[config.mk]
export PLATFORM = asap7
export DESIGN_NAME = ext_bus_sched
export DESIGN_NICKNAME = d
export VERILOG_FILES = /design/src/rtl/ext_bus_sched.sv
export SDC_FILE = /design/constraint.sdc
export NUM_CORES = 1
export LEC_CHECK = 0
export BUFFER_PORTS_ARGS = -buffer_cell BUFx4_ASAP7_75t_R
export CAP_MARGIN = 20
export CORE_MARGIN = 1
export CORE_UTILIZATION = 35
export CORNER = BC
export DETAILED_ROUTE_END_ITERATION = 7
export PLACE_DENSITY = 0.57
export REMOVE_ABC_BUFFERS = 1
export SLEW_MARGIN = 10
export SYNTH_ARGS = -nofsm -noshare
export SYNTH_HDL_FRONTEND = slang
export SYNTH_SLANG_ARGS = --single-unit
[constraint.sdc]
# times in ps, capacitances in fF
create_clock -name clk -period 200 [get_ports clk]
set_input_delay 30 -clock clk [delete_from_list [all_inputs] [get_ports clk]]
set_output_delay 30 -clock clk [all_outputs]
set_load 1 [all_outputs]
[src/rtl/ext_bus_sched.sv]
// ext_bus_sched: round-robin CPU/DMA sequencer driving the shared external memory bus.
// Define EXTBUS_DMA_EN to build the DMA port and arbiter; otherwise only the CPU is served.
module ext_bus_sched #(
  parameter int unsigned WAIT_CART = 2,
  parameter int unsigned WAIT_SRAM = 0
) (
  input  logic        clk,
  input  logic        rst_n,
  input  logic        cpu_req,
  input  logic        cpu_we,
  input  logic [15:0] cpu_addr,
  input  logic [7:0]  cpu_wdata,
  output logic [7:0]  cpu_rdata,
  output logic        cpu_ack,
  input  logic        dma_req,
  input  logic        dma_we,
  input  logic [15:0] dma_addr,
  input  logic [7:0]  dma_wdata,
  output logic [7:0]  dma_rdata,
  output logic        dma_ack,
  output logic [15:0] bus_a,
  output logic [7:0]  bus_dout,
  input  logic [7:0]  bus_din,
  output logic        bus_doe,
  output logic        bus_wr,
  output logic        bus_rd,
  output logic        bus_cale,
  output logic        bus_cs
);

  typedef enum logic [1:0] {
    ST_IDLE   = 2'd0,
    ST_ADDR   = 2'd1,
    ST_STROBE = 2'd2,
    ST_DONE   = 2'd3
  } state_t;

  localparam logic [2:0] WAIT_CART_C = 3'(WAIT_CART);
  localparam logic [2:0] WAIT_SRAM_C = 3'(WAIT_SRAM);
  localparam logic       PORT_CPU    = 1'b0;

  state_t      state_r, state_s;
  logic [2:0]  wait_r, wait_s;
  logic [15:0] addr_r;
  logic        we_r;
  logic [7:0]  wdata_r;
  logic        port_r;

  logic        gnt_s;
  logic        gnt_port_s;
  logic [15:0] req_addr_s;
  logic        req_we_s;
  logic [7:0]  req_wdata_s;
  logic        ext_s, cart_s;
  logic        rd_int_s, rd_ext_s;

  // Returns {external, cartridge}; 8000-9FFF and FE00-FFFF stay on-chip
  function automatic logic [1:0] decode_target(input logic [15:0] addr);
    logic [1:0] tgt;
    if (addr[15] == 1'b0) begin
      tgt = 2'b11;
    end else if (addr[15:13] == 3'b101) begin
      tgt = 2'b11;
    end else if ((addr[15:14] == 2'b11) && (addr[15:9] != 7'h7F)) begin
      tgt = 2'b10;
    end else begin
      tgt = 2'b00;
    end
    return tgt;
  endfunction

  assign {ext_s, cart_s} = decode_target(addr_r);
  assign rd_int_s = (state_r == ST_ADDR) && !ext_s && !we_r;
  assign rd_ext_s = (state_r == ST_DONE) && ext_s && !we_r;

`ifdef EXTBUS_DMA_EN
  localparam logic PORT_DMA = 1'b1;
  logic last_dma_r;

  // Round-robin pick: on a tie the port not granted last wins
  always_comb begin
    gnt_s = cpu_req | dma_req;
    if (cpu_req && dma_req) begin
      gnt_port_s = ~last_dma_r;
    end else if (dma_req) begin
      gnt_port_s = PORT_DMA;
    end else begin
      gnt_port_s = PORT_CPU;
    end
    if (gnt_port_s == PORT_DMA) begin
      req_addr_s  = dma_addr;
      req_we_s    = dma_we;
      req_wdata_s = dma_wdata;
    end else begin
      req_addr_s  = cpu_addr;
      req_we_s    = cpu_we;
      req_wdata_s = cpu_wdata;
    end
  end

  // Last-grant pointer, reset to DMA so the CPU takes the first tie
  always_ff @(posedge clk or negedge rst_n) begin
    if (!rst_n) begin
      last_dma_r <= 1'b1;
    end else if ((state_r == ST_IDLE) && gnt_s) begin
      last_dma_r <= gnt_port_s;
    end
  end

  // DMA-side completion pulse and read data
  always_ff @(posedge clk or negedge rst_n) begin
    if (!rst_n) begin
      dma_ack   <= 1'b0;
      dma_rdata <= 8'h00;
    end else begin
      dma_ack <= (state_r == ST_DONE) && (port_r == PORT_DMA);
      if (rd_int_s && (port_r == PORT_DMA)) begin
        dma_rdata <= 8'hFF;
      end else if (rd_ext_s && (port_r == PORT_DMA)) begin
        dma_rdata <= bus_din;
      end
    end
  end
`else
  logic dma_unused_s;
  assign dma_unused_s = ^{dma_req, dma_we, dma_addr, dma_wdata};
  assign gnt_s        = cpu_req;
  assign gnt_port_s   = PORT_CPU;
  assign req_addr_s   = cpu_addr;
  assign req_we_s     = cpu_we;
  assign req_wdata_s  = cpu_wdata;
  assign dma_ack      = 1'b0;
  assign dma_rdata    = 8'h00;
`endif

  // State, wait counter and the granted transaction
  always_ff @(posedge clk or negedge rst_n) begin
    if (!rst_n) begin
      state_r <= ST_IDLE;
      wait_r  <= 3'd0;
      addr_r  <= 16'h0000;
      we_r    <= 1'b0;
      wdata_r <= 8'h00;
      port_r  <= PORT_CPU;
    end else begin
      state_r <= state_s;
      wait_r  <= wait_s;
      if ((state_r == ST_IDLE) && gnt_s) begin
        addr_r  <= req_addr_s;
        we_r    <= req_we_s;
        wdata_r <= req_wdata_s;
        port_r  <= gnt_port_s;
      end
    end
  end

  // Next-state logic; strobe lasts wait+1 cycles
  always_comb begin
    state_s = state_r;
    wait_s  = wait_r;
    case (state_r)
      ST_IDLE: begin
        if (gnt_s) begin
          state_s = ST_ADDR;
        end else begin
          state_s = ST_IDLE;
        end
      end
      ST_ADDR: begin
        if (ext_s) begin
          state_s = ST_STROBE;
          wait_s  = cart_s ? WAIT_CART_C : WAIT_SRAM_C;
        end else begin
          state_s = ST_DONE;
        end
      end
      ST_STROBE: begin
        if (wait_r == 3'd0) begin
          state_s = ST_DONE;
        end else begin
          wait_s = wait_r - 3'd1;
        end
      end
      ST_DONE: state_s = ST_IDLE;
      default: state_s = ST_IDLE;
    endcase
  end

  // Registered pins trail the state by one cycle; read data is taken as the strobe ends
  always_ff @(posedge clk or negedge rst_n) begin
    if (!rst_n) begin
      bus_a     <= 16'h0000;
      bus_dout  <= 8'h00;
      bus_cs    <= 1'b0;
      bus_cale  <= 1'b0;
      bus_doe   <= 1'b0;
      bus_rd    <= 1'b0;
      bus_wr    <= 1'b0;
      cpu_ack   <= 1'b0;
      cpu_rdata <= 8'h00;
    end else begin
      bus_cale <= (state_r == ST_ADDR) && ext_s;
      bus_doe  <= we_r && (((state_r == ST_ADDR) && ext_s) || (state_r == ST_STROBE));
      bus_rd   <= (state_r == ST_STROBE) && !we_r;
      bus_wr   <= (state_r == ST_STROBE) && we_r;
      cpu_ack  <= (state_r == ST_DONE) && (port_r == PORT_CPU);
      if ((state_r == ST_ADDR) && ext_s) begin
        bus_a  <= addr_r;
        bus_cs <= cart_s;
        if (we_r) begin
          bus_dout <= wdata_r;
        end
      end
      if (rd_int_s && (port_r == PORT_CPU)) begin
        cpu_rdata <= 8'hFF;
      end else if (rd_ext_s && (port_r == PORT_CPU)) begin
        cpu_rdata <= bus_din;
      end
    end
  end

endmodule

# ---- Yosys cells after proc, flatten, opt, wreduce, memory -nomap -nowiden
# Index checks and enable logic that the tools add are counted.
dict set report totals {
  register_bits 68
  output_inout_bits 47
  elab_cells 56
}
dict set report op_classes {
  add_sub_neg 1
  n_eq_ne 9
  n_mux 13
  reduce_logical 19
}
# operator n
set op_table {}
lappend op_table {{two-way mux 8 bit} 2}
lappend op_table {{logical AND 1 bit} 10}
lappend op_table {{two-way mux 2 bit} 5}
lappend op_table {{one-hot mux 2 bit (4 select lines)} 1}
lappend op_table {{inequality test 7 bit (second input constant)} 1}
lappend op_table {{== test 2 bit (second input constant)} 3}
lappend op_table {{two-way mux 3 bit} 2}
lappend op_table {{inequality test 2 bit (second input constant)} 3}
lappend op_table {{one-hot mux 3 bit (2 select lines)} 1}
lappend op_table {{nonzero test 2 bit} 2}
lappend op_table {{== test 3 bit (second input constant)} 1}
lappend op_table {{zero test 3 bit} 1}
lappend op_table {{AND reduction 3 bit} 1}
lappend op_table {{subtractor 3 x 1 -> 3 bit (second input constant)} 1}
lappend op_table {{== test 2 x 1 -> 1 bit (second input constant)} 1}
lappend op_table {{zero test 1 bit} 2}
lappend op_table {{zero test 2 bit} 1}
lappend op_table {{two-way mux 1 bit} 2}
lappend op_table {{AND reduction 2 bit} 1}
lappend op_table {{logical OR 1 bit} 1}

# ---- Logic depth before layout (Yosys ltp)
# Gate-level depths: netlist of the first run.
dict set report logic_depth {
  word_depth 9
  ltp_mapped 6
  mapped_depth_nobuf 4
}

# ---- Worst setup path before layout of the first run
# No wires, ideal clock.
dict set report synth_path {
  path_kind {register to register}
  from {register addr_r[15]}
  to {register wait_r[2]}
  setup_ps 14.8
  arrival_time_ps 152.4
  t_required_ps 185.2
  path_slack_ps 32.8
  stages_incl_launch_ff 6
  path_buffers 1
  path_cell_list {DFFASRHQNx1 -> OR4x1 -> NOR2x2 -> OR3x2 -> BUFx6f -> OA211x2}
}
dict set report synth_between {
  elab_chain_cells 7
  word_cells_on_any_way 9
}
# element line_no
set synth_lines {}
lappend synth_lines {{from (decl)} 44} ;# logic [15:0] addr_r;
lappend synth_lines {{from (signal assigned)} 149} ;# addr_r <= req_addr_s;
lappend synth_lines {{inequality test 7 bit / == test 2 bit (equally long branches)} 64} ;# end else if ((addr[15:14] == 2'b11) && (addr[15:9] != 7'h7F)) begin
lappend synth_lines {{logical AND 1 bit} 64}
lappend synth_lines {{two-way mux 2 bit} 64}
lappend synth_lines {{two-way mux 2 bit} 62} ;# end else if (addr[15:13] == 3'b101) begin
lappend synth_lines {{two-way mux 2 bit (*)} 60} ;# if (addr[15] == 1'b0) begin
lappend synth_lines {{inequality test 2 bit (no source line) (*)} --}
lappend synth_lines {{AND reduction 3 bit (no source line) (*)} --}
lappend synth_lines {{to (signal assigned)} 147} ;# wait_r <= wait_s;
lappend synth_lines {{to (decl)} 43} ;# logic [2:0] wait_r, wait_s;
# Every way passes the cells marked *; elsewhere a longest branch is shown, timed or not.
# A chain may end at the register's enable or synchronous reset.

# ---- Worst setup path after layout of the first run
dict set report layout_path {
  from {register addr_r[14]}
  to {register bus_dout[5]}
}
dict set report layout_between {
  elab_chain_cells 7
  word_cells_on_any_way 9
}
# element line_no
set layout_lines {}
lappend layout_lines {{inequality test 7 bit / == test 2 bit (equally long branches)} 64}
lappend layout_lines {{logical AND 1 bit} 64}
lappend layout_lines {{two-way mux 2 bit} 64}
lappend layout_lines {{two-way mux 2 bit (*)} 62}
lappend layout_lines {{two-way mux 2 bit (*)} 60}
lappend layout_lines {{logical AND 1 bit (*)} 207} ;# if ((state_r == ST_ADDR) && ext_s) begin
lappend layout_lines {{AND reduction 2 bit (no source line) (*)} --}
lappend layout_lines {{to (signal assigned)} 211} ;# bus_dout <= wdata_r;
lappend layout_lines {{to (decl)} 22} ;# output logic [7:0] bus_dout,
# Marked as above.

==> results.ini, run 1 <==
[layout]
final_util_pct = 47.2
final_nets = 529
layout-drive-gt1-share_pct = 31.9
design_area_um2 = 61.3
synthToLayoutAreaGrowth_pct = 32.0
stdcell_count = 554
num_antenna_cells = 0

[critical_path]
crit_path_max_fanout = 24
slowest_stage = DFFASRHQNx1
start_kind = flip-flop
timing.rr.start = addr_r[14]
worstPathCellList = OR4x1, OR2x6, AND4x2, OA21x2
path_class = reg -> reg
reg2reg_slack_ps = 14
worstPathRequired_ps = 232
reg2regPathDepth = 4
critPathMaxStageDelay_ps = 52
reg2reg_to = bus_dout[5]
arrival_ps = 219
end_kind = flip-flop

[cts]
h-tree-depth = 3
cts_tree = built
insertion_delay_ps = 46
cts-root-buf = BUFx4
cts.clk_slew.worst_paths_ps = 17
clk_path_buf_depth = 2
clock-sinks = 68
cts_inserted_buffers = 9

[die]
die_h_um = 13.5
dieWidth_um = 13.5
initial_core_util_pct = 35.8
ioPinCount = 109
die_area_um2 = 183
coreArea_um2 = 130
fp-row-count = 42

[global_routing]
grt_pass1_wl_mm = 1.57
track_usage_pct = 6.88
grt_max_degree = 69
grt_pass1_vias = 3319
gr-total-overflow = 0

[detailed_routing]
dr.pass1.iters = 4
remaining_drc_errors = 0
viasPerCell = 5.93
wl_um = 955
via_count = 3287
drt-m2-wl_um = 350
wl_m4_um = 87
wl_m3_um = 460
ant_nets = 0
routed.top_layer = M5
drtIter0Drc = 137
wire_per_inst_um = 1.72

[sta]
post-route-period-util_pct = 93.2
whs_ps = 2.22
fmax_mhz = 5370
rsz0062_at_grt = no
slew_headroom_pct = 55.8
finalCriticalPeriod_ps = 186
slew_violations = 0
hold_viol = 0
worst_slew_pin_slew_ps = 141
fin_worst_skew_ps = 2.90
setup_viol = 0

[power_and_ir_drop]
peakVddDrop_mv = 9.03
power.leakage_nw = 28.3
power.density_mw_per_mm2 = 43200
p_total_mw = 2.65

[yosys]
syn_area_um2 = 46.4
yosysSeqAreaShare_pct = 55.5
ys_ff_latch = 68
yosysWarnings = 1
synth_top_area_share_pct = 55.5
synth.distinct_cells = 31
synthTopCellsByArea = DFFASRHQNx1 56%, AND4x1 5.3%, INVx1 5.3%, AO21x1 5.1%, AOI21x1 4.0%
yosysTopAreaCell = DFFASRHQNx1
avgSynthCellArea_um2 = 0.151
syn_inst = 308

[placement]
place_congestion = 0.516
dp_cells = 527
hpwl_um = 685
post_dp_cell_area_um2 = 58.7
port_buffers = 73

[hold_path]
hold_path.class = in -> async

[job]
cap_violations = 0

[run_status]
status = finished, final reports clean

-- how the worst max path moves through the flow --
| stage | startpoint | endpoint | cells past startpoint |
|---|---|---|---|
| 6_report | addr_r[14] | bus_dout[5] | 4 |
| 5_1_grt | addr_r[14] | bus_dout[5] | 4 |
| 4_1_cts | addr_r[14] | bus_dout[5] | 4 |
| 3_5_place_dp | addr_r[14] | bus_dout[6] | 4 |
| 3_3_place_gp | addr_r[14] | bus_dout[4] | 4 |
| 2_1_floorplan | state_r[0] | addr_r[13] | 3 |
-- flip-flops by register name (all words and copies together), names as in the netlist --
| name | count |
|---|---|
| addr_r | 16 |
| bus_a | 16 |
| bus_cale | 1 |
| bus_cs | 1 |
| bus_doe | 1 |
| bus_dout | 8 |
| bus_rd | 1 |
| bus_wr | 1 |
| cpu_ack | 1 |
| cpu_rdata | 8 |
| state_r | 2 |
| wait_r | 3 |
| wdata_r | 8 |
| we_r | 1 |
-- layer usage --
| layer | global-route usage, % | vias to the layer above |
|---|---|---|
| M7 | 0 | - |
| M6 | 0 | 0 |
| M4 | 2.23 | 56 |
| M2 | 14.5 | 1777 |
| M5 | 3.72 | 0 |
| M3 | 13.5 | 194 |
| M1 | - | 1260 |
-- Yosys cell counts --
master and n:
DFFASRHQNx1 68, INVx1 56, AO21x1 27, AND4x1 24, BUFx2 21, AOI21x1 16, NOR2x1 15, AND2x2 13
OA21x2 10, OR5x1 9, AO221x1 8, AND3x1 7, OR3x1 5, BUFx3 4, NAND2x1 4, OR2x2 4
OA211x2 2, OR4x1 2, AND2x4 1, AO31x2 1, AO32x1 1, BUFx12f 1, BUFx6f 1, INVx3 1
NOR2x2 1, NOR3x1 1, OAI21x1 1, OR2x6 1, OR3x2 1, TIEHIx1 1, TIELOx1 1
-- report_power, final --
part / internal, mW / leakage, nW / switching [mW] / total [mW]
Sequential: 0.885 / 7.93 / 0.161 / 1.05
Combinational: 0.669 / 19.1 / 0.567 / 1.24
Clock: 0.194 / 1.31 / 0.171 / 0.365
Total: 1.75 / 28.3 / 0.899 / 2.65
-- cells in the final DEF (no fill, tap or decap), types with 7 or more instances in the layout --
cell	n
DFFASRHQNx1	68
NOR2x1	15
AND4x1	23
BUFx4	82
AND2x2	13
AND3x1	7
BUFx3	12
BUFx2	14
AO21x1	27
OA21x2	10
AOI21x1	16
TIELOx1	9
INVx1	56
TIEHIx1	68
AO221x1	8
OR5x1	9
-- per-stage QoR --
step	worst slack, ps	setup TNS [ps]
after floorplan	-22.4	-375
after global placement	12.1	0
after detailed placement	10.3	0
after CTS	6.67	0
after global routing	8.20	0
final	13.6	0
-- critical path: cells and delay by family (launching register included) --
kind / cells / cell delay (ps)
and+or+nand+nor: 3 / 94
DFF: 1 / 52
AOI/OAI and AO/OA: 1 / 21
-- cells by family (layout without fill, tap and decap cells) --
kind of cell,count (synthesis),count (layout),share of synthesized area (%)
and+or+nand+nor,88,88,18.6
buffers and inverters,84,171,10.4
DFF,68,68,55.5
AOI/OAI and AO/OA,66,66,15.3
other,2,77,0.188
-- layout make-up --
cell class                      instances  area [µm²]
Fill cell                             710        68.6
Clock inverter                          1      0.0729
Multi-Input combinational cell        154        15.8
Clock buffer                           13        1.57
Timing Repair Buffer                  100        9.74
Tie cell                               77        3.37
Tap cell                               84        2.45
Sequential cell                        68        25.8
Inverter                               57        2.52
-- repair_timing --
action / in CTS / in global routing
hold buffers: 10 / 3
endpoints found under the hold margin: 10 / 3
setup buffers: 0 / 0
resized for setup: 0 / 1
endpoints found under the setup margin: 0 / 1
Power figures use the tool's default switching activity.
==> inputs of run 2 (changes only) <==
clock period = 213 ps   (was 200 ps; I/O delays follow)
==> results.ini, run 2 (synthesis gave the netlist of run 1 again) <==
[run_status]
status = finished with violations
violations = hold timing

[critical_path]
reg2reg_to = bus_dout[2]
end_kind = flip-flop
crit_path_max_fanout = 24
path_class = reg -> reg
timing.rr.start = addr_r[15]
worstPathRequired_ps = 246
start_kind = flip-flop
reg2reg_slack_ps = 20
arrival_ps = 226
reg2regPathDepth = 4

[die]
dieWidth_um = 13.5
initial_core_util_pct = 35.8
die_h_um = 13.5
fp-row-count = 42
coreArea_um2 = 130
die_area_um2 = 183
ioPinCount = 109

[sta]
setup_tns_ps = 0
worst_slew_pin_slew_ps = 188
hold_viol = 6
setup_viol = 0
rsz0062_at_grt = no
slew_headroom_pct = 41.2
finalCriticalPeriod_ps = 193
fin_worst_skew_ps = 2.60
post-route-period-util_pct = 90.8
fmax_mhz = 5170
slew_violations = 0
whs_ps = -6.83

[detailed_routing]
drtIter0Drc = 100
remaining_drc_errors = 0
wl_m3_um = 457
viasPerCell = 6.04
dr.pass1.iters = 4
wl_m4_um = 89
wire_per_inst_um = 1.72
drt-m2-wl_um = 351
via_count = 3333
ant_nets = 0
wl_um = 948

[cts]
clk_path_buf_depth = 2
insertion_delay_ps = 46
cts_inserted_buffers = 9
clock-sinks = 68
cts_tree = built
cts.clk_slew.worst_paths_ps = 17
cts_setup_buffers = 0
cts-root-buf = BUFx4
h-tree-depth = 3

[layout]
final_common_cell = BUFx4
nFillCells = 696
synthToLayoutAreaGrowth_pct = 31.9
most-common-layout-cells = 82 x BUFx4, 68 x DFFASRHQNx1, 68 x TIEHIx1
final_nets = 525
largestRegisters = addr_r (16), bus_a (16)
num_antenna_cells = 0
layout-drive-gt1-share_pct = 31.4

[global_routing]
grt_max_degree = 69
grt_pass1_vias = 3138
grt_pass1_wl_mm = 1.49
track_usage_pct = 6.60
gr-total-overflow = 0

[power_and_ir_drop]
power.density_mw_per_mm2 = 41100
peakVddDrop_mv = 9.39
power.leakage_nw = 28.3

[hold_path]
hold_path.class = in -> async

[job]
cap_violations = 0

[placement]
hpwl_um = 676
port_buffers = 73
place_congestion = 0.517

-- run 2: cell count changes in the layout (fill, tap and decap cells not counted) --
cell,change
AND4x1,+1
AND4x2,-1
BUFx12,+2
BUFx2,-2
BUFx3,-3
BUFx8,-2
INVx3,+1
INVx4,+1
INVx5,+1
-- run 2: final cells by class --
class / instances / area [µm²] / share of cell area, %
well taps: 84 / 2.45 / 4.00
inverters: 57 / 2.52 / 4.12
tie cells: 77 / 3.37 / 5.50
multi-input cells: 154 / 15.7 / 25.7
flip-flops and latches: 68 / 25.8 / 42.1
clock inverters: 4 / 0.335 / 0.548
clock buffers: 12 / 1.62 / 2.64
repair buffers: 96 / 9.40 / 15.4
-- run 2: worst max-delay path by stage --
stage / startpoint / end / slack [ps] / depth (start not counted)
floorplan: state_r[0] / addr_r[13] / -9 / 3
global placement: addr_r[15] / bus_dout[6] / 23 / 4
detailed placement: addr_r[15] / bus_dout[6] / 23 / 4
CTS: addr_r[15] / bus_dout[5] / 20 / 4
global route: state_r[1] / addr_r[14] / 13 / 4
finish: addr_r[15] / bus_dout[2] / 20 / 4
-- run 2: metal layers --
| layer | track usage (%) | share of wire [%] |
|---|---|---|
| M7 | 0 | 0 |
| M6 | 0 | 0 |
| M5 | 3.02 | 5.2 |
| M4 | 2.38 | 9.4 |
| M3 | 12.3 | 48 |
| M2 | 14.9 | 37 |
-- run 2: timing repair --
action,in CTS,in global routing
endpoints found under the hold margin,0,12
gates resized for setup,0,0
hold buffers,0,12
-- run 2: critical path: stages, from the launching register on --
cell and delay, ps:
DFFASRHQNx1 54, OR4x1 25, OR2x6 29, AND4x1 46, OA21x2 23
-- run 2: stage by stage --
step | utilization [%] | cells | setup slack (ps) | power (mW) | area (µm²)
detailed placement | 45.0 | 524 | 22.7 | 2.14 | 58.4
finish | 47.2 | 552 | 19.5 | 2.51 | 61.2
global route | 47.2 | 552 | 12.6 | 2.61 | 61.2
CTS | 46.5 | 540 | 19.6 | 2.53 | 60.3
floorplan | - | 356 | -9.45 | 1.72 | 47.4
global placement | 45.0 | 524 | 23.0 | 2.13 | 58.4
-- run 2: where the power goes --
part / switching (mW) / leakage [nW] / internal [mW]
Sequential: 0.156 / 7.93 / 0.830
Combinational: 0.522 / 18.8 / 0.618
Clock: 0.181 / 1.61 / 0.206
==> inputs of run 3 (changes only) <==
CORE_ASPECT_RATIO = 0.7   (was default)
==> results.ini, run 3 (synthesis gave the netlist of run 1 again) <==
[layout]
final_nets = 524
design_area_um2 = 60.5
layout-drive-gt1-share_pct = 31.3
num_antenna_cells = 0
final_common_cell = BUFx4
nFillCells = 705
largestRegisters = addr_r (16), bus_a (16)
stdcell_count = 537
final_util_pct = 46.7
synthToLayoutAreaGrowth_pct = 30.3
most-common-layout-cells = 82 x BUFx4, 68 x DFFASRHQNx1, 68 x TIEHIx1

[job]
cap_violations = 0

[sta]
finalCriticalPeriod_ps = 197
whs_ps = 2.75
fmax_mhz = 5090
post-route-period-util_pct = 92.3
fin_worst_skew_ps = 2.52
hold_viol = 0
worst_slew_pin_slew_ps = 155
slew_headroom_pct = 51.7
rsz0062_at_grt = no
setup_tns_ps = 0
setup_viol = 0
fin_ws_ps = 16.4
slew_violations = 0

[critical_path]
slowest_stage = DFFASRHQNx1
cp_num_buf_inv = 0
crit_family = simple AND/OR/NAND/NOR gates
arrival_ps = 229
critPathMaxStageDelay_ps = 54
start_kind = flip-flop
path_class = reg -> reg
worstPathRequired_ps = 246
crit_path_max_fanout = 24
worstPathCellList = OR4x1, OR2x6, AND4x1, OA21x2
end_kind = flip-flop
reg2reg_slack_ps = 16

[die]
ioPinCount = 109
fp-row-count = 35
initial_core_util_pct = 35.8
dieWidth_um = 15.8
die_area_um2 = 183
coreArea_um2 = 130
die_h_um = 11.6

[cts]
cts_setup_buffers = 0
cts_resized = 0
cts.clk_slew.worst_paths_ps = 16
clock-sinks = 68
cts_tree = built
cts_hold_buf = 0
h-tree-depth = 3
cts-root-buf = BUFx4
insertion_delay_ps = 46
cts_inserted_buffers = 9
clk_path_buf_depth = 2

[power_and_ir_drop]
peakVddDrop_mv = 7.99
power.leakage_nw = 28.0
power.density_mw_per_mm2 = 40900
p_total_mw = 2.48

[global_routing]
grt_pass1_wl_mm = 1.55
gr-total-overflow = 0
track_usage_pct = 6.66
grt_max_degree = 69
grt_pass1_vias = 3073

[hold_path]
hold_path.class = in -> reg

[detailed_routing]
via_count = 3242
wire_per_inst_um = 1.77
ant_nets = 0
dr.pass1.iters = 4
remaining_drc_errors = 0
drtIter0Drc = 116
viasPerCell = 6.04
wl_um = 950

[placement]
port_buffers = 73
post_dp_cell_area_um2 = 58.1
place_ws_ps = 20.9
place_congestion = 0.547
hpwl_um = 692
dp_cells = 512

[run_status]
status = finished, final reports clean

-- run 3: final cells by class --
cell class | instances | area, µm² | share of cell area (%)
clock buffers | 13 | 1.52 | 2.51
multi-input cells | 154 | 15.7 | 26.0
tie cells | 77 | 3.37 | 5.57
clock inverters | 3 | 0.233 | 0.386
inverters | 57 | 2.52 | 4.17
repair buffers | 95 | 9.30 | 15.4
flip-flops and latches | 68 | 25.8 | 42.6
well taps | 70 | 2.04 | 3.37
-- run 3: path summary, 6_finish.rpt --
check                            start           to  cells after the start
setup / recovery            addr_r[14]  bus_dout[3]                      4
hold / removal             cpu_addr[5]    addr_r[5]                      2
setup reg to reg            addr_r[14]  bus_dout[3]                      4
hold reg to reg               bus_a[8]     bus_a[8]                      1
max in group asynchronous        rst_n  bus_dout[5]                      1
min in group asynchronous        rst_n       bus_rd                      1
-- run 3: layer usage --
layer / vias to the layer above / track usage [%] / wire (µm)
M2: 1752 / 16.6 / 408
M3: 193 / 11.1 / 396
M5: 0 / 2.40 / 39
M6: 0 / 0 / 0
M4: 45 / 3.07 / 104
M7: - / 0 / 0
M1: 1252 / - / -
-- run 3: where the power goes --
part           total [mW]  internal [mW]  switching, mW
clock network       0.348          0.177          0.171
logic                1.13          0.621          0.512
registers           0.996          0.831          0.165
